File: config.mk
export PLATFORM = ihp-sg13g2
export DESIGN_NAME = matrix_scan_ctrl
export DESIGN_NICKNAME = d
export VERILOG_FILES = /design/src/rtl/scan_pkg.sv /design/src/rtl/seg7_decode.sv /design/src/rtl/matrix_scan_ctrl.sv
export SDC_FILE = /design/constraint.sdc
export NUM_CORES = 1
export LEC_CHECK = 0
export ABC_AREA = 1
export CAP_MARGIN = 40
export CORE_ASPECT_RATIO = 2
export CORE_MARGIN = 30
export CORE_UTILIZATION = 40
export CTS_CLUSTER_DIAMETER = 100
export DETAILED_ROUTE_END_ITERATION = 10
export DONT_BUFFER_PORTS = 1
export PLACE_DENSITY_LB_ADDON = 0.25
export SYNTH_ARGS = -nofsm -noshare
export SYNTH_HDL_FRONTEND = slang
export SYNTH_SLANG_ARGS = --single-unit
File: constraint.sdc
create_clock -name clk -period 3.8 [get_ports clk]
set_input_delay 0.76 -clock clk [delete_from_list [all_inputs] [get_ports clk]]
set_output_delay 0.76 -clock clk [all_outputs]
set_load 0.005 [all_outputs]
File: src/rtl/scan_pkg.sv
// scan_pkg: shared constants and types for the LED-matrix / 7-seg scan block.
//   ROWS/COLS  : matrix geometry (8x8)
//   PIX_OFF    : all-columns-dark pattern for the active-low column drive
//   SEG_BLANK  : all-segments-off pattern for the active-low segment drive
//   COMM_*     : digit-enable codes for the two score digits
//   scan_state_t : row scheduler states
package scan_pkg;

    localparam int ROWS = 8;
    localparam int COLS = 8;

    localparam logic [COLS-1:0] PIX_OFF   = 8'hFF;
    localparam logic [6:0]      SEG_BLANK = 7'h7F;

    localparam logic [1:0] COMM_TENS  = 2'b10;
    localparam logic [1:0] COMM_UNITS = 2'b01;

    typedef enum logic [1:0] {
        ST_BLANK,
        ST_FETCH,
        ST_SHOW
    } scan_state_t;

endpackage

File: src/rtl/seg7_decode.sv
// seg7_decode: combinational BCD to 7-segment decoder.
//   bcd : in  4  digit value; 10..15 display as blank
//   seg : out 7  segment pattern {A..G}, active-low (0 = segment lit)
module seg7_decode
    import scan_pkg::*;
(
    input  logic [3:0] bcd,
    output logic [6:0] seg
);

    always_comb begin
        seg = SEG_BLANK;
        case (bcd)
            4'd0: seg = 7'b0000001;
            4'd1: seg = 7'b1001111;
            4'd2: seg = 7'b0010010;
            4'd3: seg = 7'b0000110;
            4'd4: seg = 7'b1001100;
            4'd5: seg = 7'b0100100;
            4'd6: seg = 7'b0100000;
            4'd7: seg = 7'b0001111;
            4'd8: seg = 7'b0000000;
            4'd9: seg = 7'b0000100;
            default: seg = SEG_BLANK;
        endcase
    end

endmodule

File: src/rtl/matrix_scan_ctrl.sv
// matrix_scan_ctrl: row-scan scheduler for the 8x8 RGB LED matrix and the
// 2-digit 7-seg score display.
//   clk, clear            : clock; asynchronous active-high reset
//   row_req, row_idx      : one-cycle fetch strobe and the row being fetched/shown
//   row_vld               : frame store has placed the row's layers on the inputs
//   body/red/green/ovl_row: layers, active-low; overlay_en selects ovl_row alone
//   bcd_hi, bcd_lo        : score digits
//   data_r/g/b            : column drive, active-low
//   comm                  : {1'b1,row} row select
//   d7_1, COMM_CLK        : segment pattern and digit enable (10 tens, 01 units)
//   frame_start           : one-cycle pulse when the row wraps 7->0
//   fetch_err             : sticky, a row slot ended without data
module matrix_scan_ctrl
    import scan_pkg::*;
#(
    parameter int SCAN_DIV  = 10001,
    parameter int BLANK_CYC = 4
) (
    input  logic             clk,
    input  logic             clear,
    output logic             row_req,
    output logic [2:0]       row_idx,
    input  logic             row_vld,
    input  logic [COLS-1:0]  body_row,
    input  logic [COLS-1:0]  red_row,
    input  logic [COLS-1:0]  green_row,
    input  logic [COLS-1:0]  ovl_row,
    input  logic             overlay_en,
    input  logic [3:0]       bcd_hi,
    input  logic [3:0]       bcd_lo,
    output logic [COLS-1:0]  data_r,
    output logic [COLS-1:0]  data_g,
    output logic [COLS-1:0]  data_b,
    output logic [3:0]       comm,
    output logic [6:0]       d7_1,
    output logic [1:0]       COMM_CLK,
    output logic             frame_start,
    output logic             fetch_err
);

    localparam int TW = $clog2(SCAN_DIV);
    localparam int BW = $clog2(BLANK_CYC + 1);

    scan_state_t   state, state_nxt;
    logic [TW-1:0] tick_cnt;
    logic [BW-1:0] blank_cnt, blank_nxt;
    logic          tick;
    logic          req_nxt;
    logic          take_row;
    logic [3:0]    digit_nxt;
    logic [6:0]    seg_nxt;

    assign tick = (tick_cnt == TW'(SCAN_DIV - 1));
    assign comm = {1'b1, row_idx};

    // Decode the digit that becomes enabled at the next tick, so d7_1 and
    // COMM_CLK change on the same edge.
    assign digit_nxt = (COMM_CLK == COMM_TENS) ? bcd_lo : bcd_hi;

    seg7_decode u_seg (
        .bcd (digit_nxt),
        .seg (seg_nxt)
    );

    always_ff @(posedge clk or posedge clear) begin
        if (clear) begin
            state     <= ST_BLANK;
            blank_cnt <= '0;
        end else begin
            state     <= state_nxt;
            blank_cnt <= blank_nxt;
        end
    end

    // Tick overrides every state: a row slot always ends on schedule.
    always_comb begin
        state_nxt = state;
        blank_nxt = blank_cnt;
        req_nxt   = 1'b0;
        take_row  = 1'b0;
        if (tick) begin
            state_nxt = ST_BLANK;
            blank_nxt = '0;
        end else begin
            case (state)
                ST_BLANK: begin
                    if (blank_cnt == BW'(BLANK_CYC - 1)) begin
                        state_nxt = ST_FETCH;
                        req_nxt   = 1'b1;
                        blank_nxt = '0;
                    end else begin
                        blank_nxt = blank_cnt + 1'b1;
                    end
                end
                ST_FETCH: begin
                    if (row_vld) begin
                        state_nxt = ST_SHOW;
                        take_row  = 1'b1;
                    end
                end
                ST_SHOW:  state_nxt = ST_SHOW;
                default:  state_nxt = ST_BLANK;
            endcase
        end
    end

    always_ff @(posedge clk or posedge clear) begin
        if (clear) begin
            tick_cnt    <= '0;
            row_req     <= 1'b0;
            row_idx     <= '0;
            data_r      <= PIX_OFF;
            data_g      <= PIX_OFF;
            data_b      <= PIX_OFF;
            d7_1        <= SEG_BLANK;
            COMM_CLK    <= COMM_TENS;
            frame_start <= 1'b0;
            fetch_err   <= 1'b0;
        end else begin
            tick_cnt    <= tick ? '0 : tick_cnt + 1'b1;
            row_req     <= req_nxt;
            frame_start <= tick && (row_idx == 3'(ROWS - 1));
            if (tick) begin
                row_idx  <= row_idx + 1'b1;
                data_r   <= PIX_OFF;
                data_g   <= PIX_OFF;
                data_b   <= PIX_OFF;
                COMM_CLK <= (COMM_CLK == COMM_TENS) ? COMM_UNITS : COMM_TENS;
                d7_1     <= seg_nxt;
                if (state != ST_SHOW)
                    fetch_err <= 1'b1;
            end else if (take_row) begin
                if (overlay_en) begin
                    data_b <= ovl_row;
                    data_r <= PIX_OFF;
                    data_g <= PIX_OFF;
                end else begin
                    // A lit body pixel masks red and green; a lit red masks green.
                    data_b <= body_row;
                    data_r <= red_row | ~body_row;
                    data_g <= green_row | ~body_row | ~red_row;
                end
            end
        end
    end

endmodule
File: ihp-sg13g2_excerpts/config.mk
# From ihp-sg13g2/config.mk (excerpt)
# The design's config.mk overrides what is set with ?=.
export DONT_USE_CELLS += \
sg13g2_lgcp_1 \
sg13g2_sighold \
sg13g2_slgcp_1 \
sg13g2_dfrbp_2
export MIN_ROUTING_LAYER    ?= Metal2
export MAX_ROUTING_LAYER    ?= Metal5
File: ihp-sg13g2_excerpts/tech.lef
# From ihp-sg13g2/lef/sg13g2_tech.lef (excerpt)
LAYER Metal1
  TYPE ROUTING ;
  DIRECTION HORIZONTAL ;
  PITCH 0.42 ;
  WIDTH 0.16 ;
END Metal1
LAYER Metal2
  TYPE ROUTING ;
  DIRECTION VERTICAL ;
  PITCH 0.48 ;
  WIDTH 0.20 ;
END Metal2
LAYER Metal3
  TYPE ROUTING ;
  DIRECTION HORIZONTAL ;
  PITCH 0.42 ;
  WIDTH 0.20 ;
END Metal3
LAYER Metal4
  TYPE ROUTING ;
  DIRECTION VERTICAL ;
  PITCH 0.48 ;
  WIDTH 0.20 ;
END Metal4
LAYER Metal5
  TYPE ROUTING ;
  DIRECTION HORIZONTAL ;
  PITCH 0.42 ;
  WIDTH 0.20 ;
END Metal5
# From ihp-sg13g2/lef/sg13g2_stdcell.lef (excerpt)
SITE CoreSite
  CLASS CORE ;
  SIZE 0.48 BY 3.78 ;
END CoreSite
File: ihp-sg13g2_excerpts/setRC.tcl
# From ihp-sg13g2/setRC.tcl (excerpt)
# Resistance in kohm and capacitance in pF, per um of wire. Final timing uses extracted values instead.
set_layer_rc -layer Metal2 -resistance 2.53519E-03 -capacitance 1.69121E-04
set_layer_rc -layer Metal3 -resistance 1.54329E-03 -capacitance 1.82832E-04
set_layer_rc -layer Metal4 -resistance 6.31424E-04 -capacitance 1.66454E-04
set_layer_rc -layer Metal5 -resistance 6.84051E-04 -capacitance 8.57431E-05
set_wire_rc -signal -resistance 2.07259E-03 -capacitance 1.73072E-04
set_wire_rc -clock -resistance 2.48603E-03 -capacitance 1.44812E-04
File: ihp-sg13g2_excerpts/cells.lib
/* Excerpt of the cell library that the flow read, with its values unchanged. Cells: for some kinds
   of gate, the type with the most instances after synthesis of run 1. Some cells of the worst setup
   path after layout of run 1 are included. Some of that path's arcs have their delay table, in
   full. The other tables are samples, cut to their first index points. Other cells, attributes and
   tables are omitted. */
/* ihp-sg13g2/lib/sg13g2_stdcell_typ_1p20V_25C.lib */
library (sg13g2_stdcell_typ_1p20V_25C) {
  delay_model : table_lookup;
  capacitive_load_unit (1,pf);
  leakage_power_unit : "1pW";
  time_unit : "1ns";
  voltage_unit : "1V";
  input_threshold_pct_fall : 50;
  input_threshold_pct_rise : 50;
  nom_temperature : 25;
  nom_voltage : 1.2;
  output_threshold_pct_fall : 50;
  output_threshold_pct_rise : 50;
  slew_lower_threshold_pct_fall : 20;
  slew_lower_threshold_pct_rise : 20;
  slew_upper_threshold_pct_fall : 80;
  slew_upper_threshold_pct_rise : 80;
  operating_conditions (sg13g2_stdcell_typ_1p20V_25C) {
    process : 1;
    temperature : 25;
    voltage : 1.2;
  }
  lu_table_template (TIMING_DELAY_7x7ds1) {
    variable_1 : input_net_transition;
    variable_2 : total_output_net_capacitance;
  }
  power_lut_template (passive_POWER_7x1ds1) {
    variable_1 : input_transition_time;
  }
  cell (sg13g2_buf_1) {
    area : 7.2576;
    pin (X) {
      direction : "output";
      function : "A";
      max_capacitance : 0.3;
      timing () {
        related_pin : "A";
        timing_sense : positive_unate;
        timing_type : combinational;
        cell_fall (TIMING_DELAY_7x7ds1) {
          index_1 ("0.0186, 0.0966, 0.174, 0.3294, 0.6408, 1.263, 2.5074");
          index_2 ("0.001, 0.0234, 0.039, 0.0648, 0.108, 0.18, 0.3");
          values ( \
            "0.0526983, 0.107891, 0.142774, 0.200168, 0.296146, 0.455843, 0.722237", \
            "0.0854813, 0.142136, 0.177085, 0.234525, 0.330515, 0.491617, 0.756459", \
            "0.105421, 0.163464, 0.198522, 0.256115, 0.352066, 0.511884, 0.778005", \
            "0.132725, 0.194589, 0.229552, 0.287209, 0.383192, 0.54323, 0.809102", \
            "0.16867, 0.237272, 0.27227, 0.32979, 0.425438, 0.585066, 0.851331", \
            "0.212305, 0.292907, 0.329177, 0.387075, 0.482603, 0.641712, 0.908017", \
            "0.262584, 0.362418, 0.402889, 0.463657, 0.559591, 0.719389, 0.985341" \
          );
        }
      }
    }
    pin (A) {
      direction : "input";
      capacitance : 0.00226339;
      rise_capacitance : 0.00229273;
      fall_capacitance : 0.00223405;
    }
  }
  cell (sg13g2_dfrbpq_1) {
    area : 48.9888;
    cell_leakage_power : 510.516;
    pin (Q) {
      direction : "output";
      function : "IQ";
      max_capacitance : 0.3;
    }
    pin (CLK) {
      direction : "input";
      capacitance : 0.00276968;
      rise_capacitance : 0.00296935;
      fall_capacitance : 0.00253673;
      internal_power () {
        rise_power (passive_POWER_7x1ds1) {
          index_1 ("0.0186, 0.0966");
          values ( \
            "0.0110468, 0.0106605" \
          );
        }
      }
    }
    pin (D) {
      direction : "input";
      capacitance : 0.00141962;
      rise_capacitance : 0.00140953;
      fall_capacitance : 0.00142972;
    }
    pin (RESET_B) {
      direction : "input";
      capacitance : 0.00508666;
      rise_capacitance : 0.00509659;
      fall_capacitance : 0.00507838;
    }
    ff (IQ,IQN) {
      clear : "RESET_B'";
      clocked_on : "CLK";
      next_state : "D";
    }
  }
  cell (sg13g2_inv_1) {
    area : 5.4432;
    cell_leakage_power : 63.0032;
    pin (Y) {
      direction : "output";
      function : "!(A)";
      max_capacitance : 0.3;
      timing () {
        related_pin : "A";
        timing_sense : negative_unate;
        timing_type : combinational;
        cell_fall (TIMING_DELAY_7x7ds1) {
          index_1 ("0.0186, 0.0966, 0.174, 0.3294, 0.6408, 1.263, 2.5074");
          index_2 ("0.001, 0.0234, 0.039, 0.0648, 0.108, 0.18, 0.3");
          values ( \
            "0.0198838, 0.0721482, 0.106608, 0.163526, 0.258838, 0.417664, 0.68239", \
            "0.0396842, 0.11785, 0.155482, 0.21366, 0.309006, 0.467732, 0.732414", \
            "0.0504068, 0.151895, 0.196172, 0.259858, 0.357974, 0.517016, 0.781368", \
            "0.0639681, 0.20284, 0.259958, 0.33725, 0.447722, 0.613551, 0.87889", \
            "0.0825663, 0.278092, 0.355484, 0.457674, 0.59548, 0.788178, 1.07181", \
            "0.10692, 0.382434, 0.493138, 0.633677, 0.820791, 1.06594, 1.40599", \
            "0.138582, 0.518518, 0.678865, 0.883179, 1.1421, 1.4823, 1.92415" \
          );
        }
      }
    }
    pin (A) {
      direction : "input";
      capacitance : 0.00286745;
      rise_capacitance : 0.0029192;
      fall_capacitance : 0.00281571;
    }
  }
  cell (sg13g2_nand2_1) {
    area : 7.2576;
    cell_leakage_power : 81.2456;
    pin (Y) {
      direction : "output";
      function : "!(A*B)";
      max_capacitance : 0.3;
    }
    pin (A) {
      direction : "input";
      capacitance : 0.00288593;
      rise_capacitance : 0.00292764;
      fall_capacitance : 0.00284422;
    }
    pin (B) {
      direction : "input";
      capacitance : 0.00297812;
      rise_capacitance : 0.00309603;
      fall_capacitance : 0.0028602;
    }
  }
  cell (sg13g2_nor2_1) {
    area : 7.2576;
    cell_leakage_power : 82.9235;
    pin (Y) {
      direction : "output";
      function : "!(A+B)";
      max_capacitance : 0.3;
    }
    pin (A) {
      direction : "input";
      capacitance : 0.00304068;
      rise_capacitance : 0.00301218;
      fall_capacitance : 0.00306918;
    }
    pin (B) {
      direction : "input";
      capacitance : 0.00291906;
      rise_capacitance : 0.00299277;
      fall_capacitance : 0.00284534;
    }
  }
  cell (sg13g2_nor2b_1) {
    area : 9.072;
    pin (Y) {
      direction : "output";
      function : "!(A+!B_N)";
      max_capacitance : 0.3;
      timing () {
        related_pin : "B_N";
        timing_sense : positive_unate;
        timing_type : combinational;
        cell_rise (TIMING_DELAY_7x7ds1) {
          index_1 ("0.0186, 0.0966, 0.174, 0.3294, 0.6408, 1.263, 2.5074");
          index_2 ("0.001, 0.0234, 0.039, 0.0648, 0.108, 0.18, 0.3");
          values ( \
            "0.0718906, 0.203199, 0.292994, 0.441362, 0.689935, 1.10338, 1.79305", \
            "0.105429, 0.236985, 0.327056, 0.475574, 0.724119, 1.13847, 1.82787", \
            "0.126989, 0.258726, 0.348764, 0.49739, 0.746092, 1.15988, 1.85035", \
            "0.15766, 0.290193, 0.380441, 0.529099, 0.777586, 1.19165, 1.88131", \
            "0.199678, 0.335331, 0.425212, 0.574097, 0.822785, 1.23694, 1.92687", \
            "0.257633, 0.399417, 0.489182, 0.638048, 0.887326, 1.3009, 1.99071", \
            "0.33249, 0.488753, 0.578974, 0.728364, 0.977157, 1.39116, 2.08124" \
          );
        }
      }
    }
    pin (A) {
      direction : "input";
      capacitance : 0.00292348;
      rise_capacitance : 0.00299738;
      fall_capacitance : 0.00284958;
    }
    pin (B_N) {
      direction : "input";
      capacitance : 0.00226593;
      rise_capacitance : 0.00229613;
      fall_capacitance : 0.00223574;
    }
  }
  cell (sg13g2_o21ai_1) {
    area : 9.072;
    cell_leakage_power : 126.64;
    pin (Y) {
      direction : "output";
      function : "!((A1+A2)*B1)";
      max_capacitance : 0.3;
    }
    pin (A1) {
      direction : "input";
      capacitance : 0.00337155;
      rise_capacitance : 0.00346418;
      fall_capacitance : 0.00327892;
    }
    pin (A2) {
      direction : "input";
      capacitance : 0.0033406;
      rise_capacitance : 0.00352754;
      fall_capacitance : 0.00315366;
    }
    pin (B1) {
      direction : "input";
      capacitance : 0.00320963;
      rise_capacitance : 0.00329962;
      fall_capacitance : 0.00311964;
    }
  }
}
## Cells and area after synthesis of run 1, for the excerpt's cell types

Instances and area:

| library cell | number | area (um^2) |
|---|---|---|
| inv_1 | 66 | 359.3 |
| dfrbpq_1 | 58 | 2,841.4 |
| o21ai_1 | 42 | 381.0 |
| nand2_1 | 35 | 254.0 |
| nor2_1 | 28 | 203.2 |
| nor2b_1 | 11 | 99.8 |
| buf_1 | 10 | 72.6 |
| other types (17) | 65 | 736.6 |
| all cells | 315 | 4,947.9 |

## Worst setup path after layout of run 1, arc by arc

Loads are pin plus wire capacitance. Wire resistance can move a delay away from a plain table lookup.

| start of the path | value |
|---|---|
| kind | input -> register |
| input arrival | 0.7600 ns |

Arcs:

| library cell | pins | transitions | input wire delay (ns) | slew at the input (ns) | load capacitance (pF) | cell delay (ns) | arrival at the output (ns) |
|---|---|---|---|---|---|---|---|
| inv_1 | A->Y | rise->fall | 0.0001 | 0.0002 | 0.0086 | 0.0309 | 0.7910 |
| nor3_1 | C->Y | fall->rise | 0.0001 | 0.0283 | 0.0075 | 0.1163 | 0.9074 |
| nor2b_1 | B_N->Y | rise->rise | 0.0001 | 0.1282 | 0.0380 | 0.3297 | 1.2372 |
| inv_1 | A->Y | rise->fall | 0.0006 | 0.3221 | 0.0167 | 0.1594 | 1.3972 |
| buf_1 | A->X | fall->fall | 0.0001 | 0.1161 | 0.0384 | 0.1807 | 1.5780 |
| o21ai_1 | A2->Y | fall->rise | 0.0005 | 0.1244 | 0.0075 | 0.1444 | 1.7229 |

| at the end point | value |
|---|---|
| arrival time | 1.7230 ns |
| required time | 3.9476 ns |
| slack | 2.2246 ns |

==> flow_metrics.tcl, run 1 <==
set metrics [dict create \
    status "finished, violations left" \
    violations "fanout limit" \
    critPathRequiredTime_ns 3.95 \
    synth_top_area_share_pct 57.4 \
    power_switching_uw 397 \
    hold_class "reg -> reg" \
    ys_types 24 \
    dr_wl_metal3_mm 5.01 \
    cts_max_path_buffers 2 \
    initial_core_util_pct 40.8 \
    synth_area_sq_um 4950 \
    fillers 723 \
    synthTopCellsByArea "dfrbpq_1 57%, o21ai_1 7.7%, inv_1 7.3%, nand2_1 5.1%, nor2_1 4.1%" \
    tns_ns 0 \
    cp_slowest_cell "nor2b_1" \
    cts_resized 0 \
    slowest_delay_ns 0.33 \
    crit_buf_inv 3 \
    syn_to_final_growth_pct 16.8 \
    place_area_sq_um 5000 \
    drt-total-wl_mm 10.5 \
    drv_slew 0 \
    fp.dieW_um 139 \
    clkPwrFrac_pct 41.2 \
    synthCells 315 \
    crit_arrival_ns 1.72 \
    final_nets 385 \
    crit_type "in -> reg" \
    routed_via_density 5.82 \
    die_area_sq_um 30100 \
    drt-initial-drc-count 78 \
    clk_latency_ns 0.29 \
    drc 0 \
    maxCapViolCount 0 \
    cts_tree "done" \
    stdcell_area_sq_um 5780 \
    swShare_pct 19.0 \
    antenna_found_initial 0 \
    synth_largest_area_cell "dfrbpq_1" \
    grt-ovfl-total 0 \
    top_layer_used "Metal4" \
    combPwrFrac_pct 9.7 \
    n_tap_cell 0 \
    numCtsBuffers 17 \
    rsz0062_at_grt "no" \
    cpLargestDelayFamily "simple AND/OR/NAND/NOR gates" \
    place_congestion 0.573 \
    drive_gt1_share_pct 6.09 \
    core_sq_um 12100 \
    fmax_mhz 635 \
    p_leak_nw 430 \
    ios 87 \
    htreeDepth 4 \
    cp-start-kind "input port" \
    hold_violations 0 \
    period_share_pct 41.5 \
    worst_path_most_repeated_cell "inv_1" \
    num_vias 2007 \
    route.metal4.wl_um 40 \
    cts.sinks 58 \
    vdd_drop_max_mv 2.03 \
    path_max_fanout 8 \
    synth.avg_cell_area_sq_um 15.7 \
    relSlewSlack_pct 87.2 \
    grt_max_degree 17 \
    syn-num-nets 359 \
    postCtsHoldBufs 0 \
    drv_fanout 1 \
    routedWlPerCell_um 30.4 \
    place.detailed.hpwl_mm 8.68 \
    antenna_cells 0 \
    cp-end-kind "register" \
    skew_ns 0.00601 \
    die_y_um 217 \
    ys_ff_latch 58 \
    drt-pass1-iter-count 4 \
    grt.total_usage_pct 4.83 \
    ant_nets 0 \
    fp-row-count 41 \
    root_buffer "buf_8" \
    yosysSeqAreaShare_pct 57.4 \
    yosys_warnings 1 \
    period_needed_ns 1.58 \
    tightestPinTransition_ns 0.322 \
    power_density_nw_per_um2 361 \
    grt_pass1_vias 2059 \
    metal2_length_mm 5.44 \
    setup_viol_count_final 0 \
    io_buffers 0 \
    path_cells "inv_1, nor3_1, nor2b_1, inv_1, buf_1, o21ai_1" \
    p_seq_share_pct 49.0 \
    postCtsSetupRepairBufs 0 \
    grt_pass1_wl_mm 15.3 \
    p_int_mw 1.69 \
    path_clk_slew_ns 0.03 \
]
[power by group through the flow]
stage / clock network [mW] / registers, mW / logic [mW]
floorplan: 0 / 1.02 / 0.148
global placement: 0 / 1.03 / 0.208
detailed placement: 0 / 1.03 / 0.211
CTS: 0.872 / 1.02 / 0.213
global route: 0.900 / 1.03 / 0.240
finish: 0.860 / 1.02 / 0.203
[through the flow]
step | hold slack (ns) | power [mW] | util, % | instances | worst slack (ns)
6_report | 0.279 | 2.09 | 47.7 | 345 | 2.22
5_1_grt | 0.286 | 2.17 | 47.7 | 345 | 2.06
4_1_cts | 0.278 | 2.11 | 47.7 | 345 | 2.22
3_5_place_dp | 0.271 | 1.24 | 41.2 | 322 | 1.96
3_3_place_gp | 0.267 | 1.24 | 41.2 | 322 | 2.04
2_1_floorplan | 0.258 | 1.17 | - | 315 | 1.82
[layer usage]
metal	global-route usage, %	vias to the layer above
Metal5	0	-
Metal4	0	0
Metal3	7.97	17
Metal2	11.7	896
Metal1	-	1094
[cell usage after synthesis (all sizes together)]
| cell | count |
|---|---|
| inv | 66 |
| dfrbpq | 58 |
| o21ai | 42 |
| nand2 | 35 |
| nor2 | 29 |
| nor2b | 12 |
| buf | 11 |
| nand4 | 10 |
| nor3 | 10 |
| nand3 | 9 |
| a21oi | 6 |
| xnor2 | 5 |
| a21o | 4 |
| mux2 | 4 |
| nand2b | 4 |
| xor2 | 4 |
| nor4 | 3 |
| a221oi | 1 |
| and2 | 1 |
| tiehi | 1 |
[cell families after synthesis]
group / synth area share [%]
xor gates and xnor gates: 2.64
and+or+nand+nor: 19.3
DFF: 57.4
buffers and inverters: 8.91
muxes: 1.47
AOI/OAI and AO/OA: 10.1
other: 0.147
[flip-flops by register name, summed over array words and instances (netlist names), 2 cells and up]
name,cells
COMM_CLK,2
state,2
tick_cnt,14
row_idx,3
data_r,8
data_b,8
blank_cnt,3
d7_1,7
data_g,8
[layout make-up]
| type | instances | area [sq um] | share of cell area (%) |
|---|---|---|---|
| multi-input cells | 179 | 1660 | 28.7 |
| clock inverters | 6 | 32.7 | 0.565 |
| flip-flops and latches | 58 | 2840 | 49.2 |
| inverters | 66 | 359 | 6.22 |
| repair buffers | 18 | 131 | 2.26 |
| tie cells | 1 | 7.26 | 0.126 |
| clock buffers | 17 | 749 | 13.0 |
[layout by cell type (no fill, tap or decap), drive strengths merged]
cell type  instances
nand4             10
dfrbpq            58
nor2b             12
tiehi              1
a21o               4
mux2               4
a21oi              6
xnor2              5
nor2              29
a221oi             1
nor3              10
nand2             35
nand3              9
xor2               4
buf               35
nand2b             4
inv               72
o21ai             42
and2               1
nor4               3
[worst register-to-register path: cells and delay by family (launching register included)]
family          cells  stage delay [ns]
flops               1             0.18
simple gates        4             0.61
buf+inv             4             0.57
compound gates      1             0.09
[path summary, 6_finish.rpt]
| path | from | to | slack (ns) | cells after the start |
|---|---|---|---|---|
| setup / recovery | row_vld | data_b[7] | 2.22 | 6 |
| hold / removal | blank_cnt[2] | blank_cnt[2] | 0.28 | 1 |
| max in group asynchronous | clear | data_r[6] | 2.32 | 5 |
| hold reg to reg | blank_cnt[2] | blank_cnt[2] | 0.28 | 1 |
| min in group asynchronous | clear | data_b[2] | 0.68 | 1 |
| setup reg to reg | tick_cnt[10] | data_r[2] | 2.24 | 9 |
Power figures use the tool's default switching activity.
==> run 2: changes to the inputs <==
==> constraint.sdc (replaced) <==
create_clock -name clk -period 1.29 [get_ports clk]
set_input_delay 0.258 -clock clk [delete_from_list [all_inputs] [get_ports clk]]
set_output_delay 0.258 -clock clk [all_outputs]
set_load 0.005 [all_outputs]
==> run 2 against run 1 <==
Die area is the same. Via count grew 4.5%. Sequential share of layout area shrank 1.4 points. Highest routed layer unchanged. Cell count grew 5.2%. Largest cell class unchanged. Critical endpoint is now d7_1[4]. The flow still finishes with violations (fanout limit). Register-to-register slack lost 2.2 ns.
==> flow_metrics.tcl, run 2 (same netlist as run 1, synthesis figures left out) <==
set metrics [dict create \
    status "finished, violations left" \
    violations "fanout limit" \
    htreeDepth 4 \
    routed_via_density 5.78 \
    critPathRequiredTime_ns 1.45 \
    hold_class "in -> reg" \
    worstHoldStart "body_row[3]" \
    place_congestion 0.581 \
    drv_fanout 1 \
    p_leak_nw 424 \
    path_max_fanout 4 \
    period_needed_ns 1.20 \
    grt_util_metal4_pct 0 \
    placedCellCount 336 \
    grt_pass1_vias 2167 \
    worst_slack_ns 0.0892 \
    power_density_nw_per_um2 1040 \
    cp-start-kind "register" \
    period_share_pct 93.1 \
    fp-row-count 41 \
    drv_slew 0 \
    grt_max_degree 17 \
    post-place-ws_ns 0.0277 \
    num_vias 2098 \
    skew_ns 0.00507 \
    relSlewSlack_pct 91.1 \
    core_sq_um 12100 \
    antenna_cells 0 \
    largest_reg_flops 14 \
    cts_max_path_buffers 2 \
    drt-initial-drc-count 75 \
    drc 0 \
    final_nets 403 \
    cp-startpoint "COMM_CLK[0]" \
    antenna_found_initial 0 \
    place.detailed.hpwl_mm 9.00 \
    grt-ovfl-total 0 \
    crit_arrival_ns 1.36 \
    use_metal3_pct 8.24 \
    io_buffers 0 \
    drt-total-wl_mm 10.7 \
    fp.dieW_um 139 \
    grt.total_usage_pct 5.00 \
    syn_to_final_growth_pct 20.3 \
    top_usage_layer "Metal2" \
    drive_gt1_share_pct 8.82 \
    vdd_drop_max_mv 8.50 \
    final_cells 363 \
    grt_pass1_wl_mm 15.9 \
    numCtsBuffers 17 \
    ios 87 \
    clk_latency_ns 0.29 \
    setup_viol_count_final 0 \
    fin_hold_ws_ns 0.0839 \
    layout_commonest_cell "inv_1" \
    path_clk_slew_ns 0.03 \
    root_buffer "buf_8" \
    cts.sinks 58 \
    ant_nets 0 \
    routedWlPerCell_um 29.5 \
    die_area_sq_um 30100 \
    grtUsagemetal2_pct 12.2 \
    tightestPinTransition_ns 0.223 \
    die_y_um 217 \
    initial_core_util_pct 40.8 \
    most-common-layout-cells "69 x inv_1, 58 x dfrbpq_1, 42 x o21ai_1" \
    drt-pass1-iter-count 4 \
    fmax_mhz 833 \
    r2r_start "COMM_CLK[0]" \
    crit_type "reg -> reg" \
    n_tap_cell 0 \
    hold_violations 0 \
    maxCapViolCount 0 \
    regMostFlops "tick_cnt" \
    cts_tree "done" \
    cp-end-kind "register" \
]
==> run 2: changes by cell type in the layout (fill, tap and decap cells not counted) <==
| cell | before | now |
|---|---|---|
| nor2_2 | 1 | 2 |
| buf_2 | 0 | 5 |
| buf_4 | 0 | 1 |
| buf_1 | 18 | 29 |
| inv_1 | 72 | 69 |
| inv_2 | 0 | 3 |
| nor2_1 | 28 | 27 |
| buf_8 | 1 | 2 |
==> run 2: stage by stage <==
step,util (%),cell area [sq um],total power [mW],setup TNS (ns)
after floorplan,-,4950,3.44,0
after global placement,42.3,5130,3.67,0
after detailed placement,42.3,5130,3.68,0
after CTS,48.7,5910,6.25,0
after global routing,49.1,5950,6.44,-0.0345
final,49.1,5950,6.19,0
==> run 2: timing repair <==
action / 4_1_cts / 5_1_grt
hold endpoints to repair: 0 / 0
setup buffers: 0 / 4
resized for setup: 0 / 6
setup endpoints to repair: 0 / 31
hold buffers: 0 / 0
==> run 2: path summary, 6_finish.rpt <==
kind                                endpoint  slack (ns)  cells past startpoint
worst max-delay path                 d7_1[4]        0.09                     10
worst min-delay path               data_g[3]        0.08                      2
worst max register to register       d7_1[4]        0.09                     10
worst min register to register  blank_cnt[2]        0.27                      1
max in group asynchronous          data_r[5]        0.74                      3
min in group asynchronous        tick_cnt[4]        0.15                      1
==> run 2: cell type report <==
| class | count | area, sq um |
|---|---|---|
| multi-input cells | 179 | 1660 |
| tie cells | 1 | 7.26 |
| fillers | 700 | 6170 |
| flip-flops and latches | 58 | 2840 |
| clock inverters | 6 | 32.7 |
| inverters | 66 | 365 |
| clock buffers | 17 | 749 |
| repair buffers | 36 | 294 |
==> run 2: worst max-delay path: stages, from the launching register on <==
cell and delay [ns]:
dfrbpq_1 0.22, nor2_2 0.08, buf_1 0.09, a21oi_1 0.15, inv_2 0.07, nor2_1 0.11, nor2_1 0.05, nor2_1 0.06
inv_1 0.05, buf_1 0.10, o21ai_1 0.09
==> run 2: report_power, final <==
group	internal [mW]	switching (mW)	total, mW
clock network	1.86	0.677	2.54
logic	0.215	0.418	0.632
registers	2.92	0.0944	3.01
==> run 2: routing by layer <==
layer   vias to the layer above  wire, um  share of wire [%]
Metal4                        0        41               0.38
Metal1                     1142         -                  -
Metal2                      946      5610                 52
Metal3                       10      5070                 47
Metal5                        -         0                  0
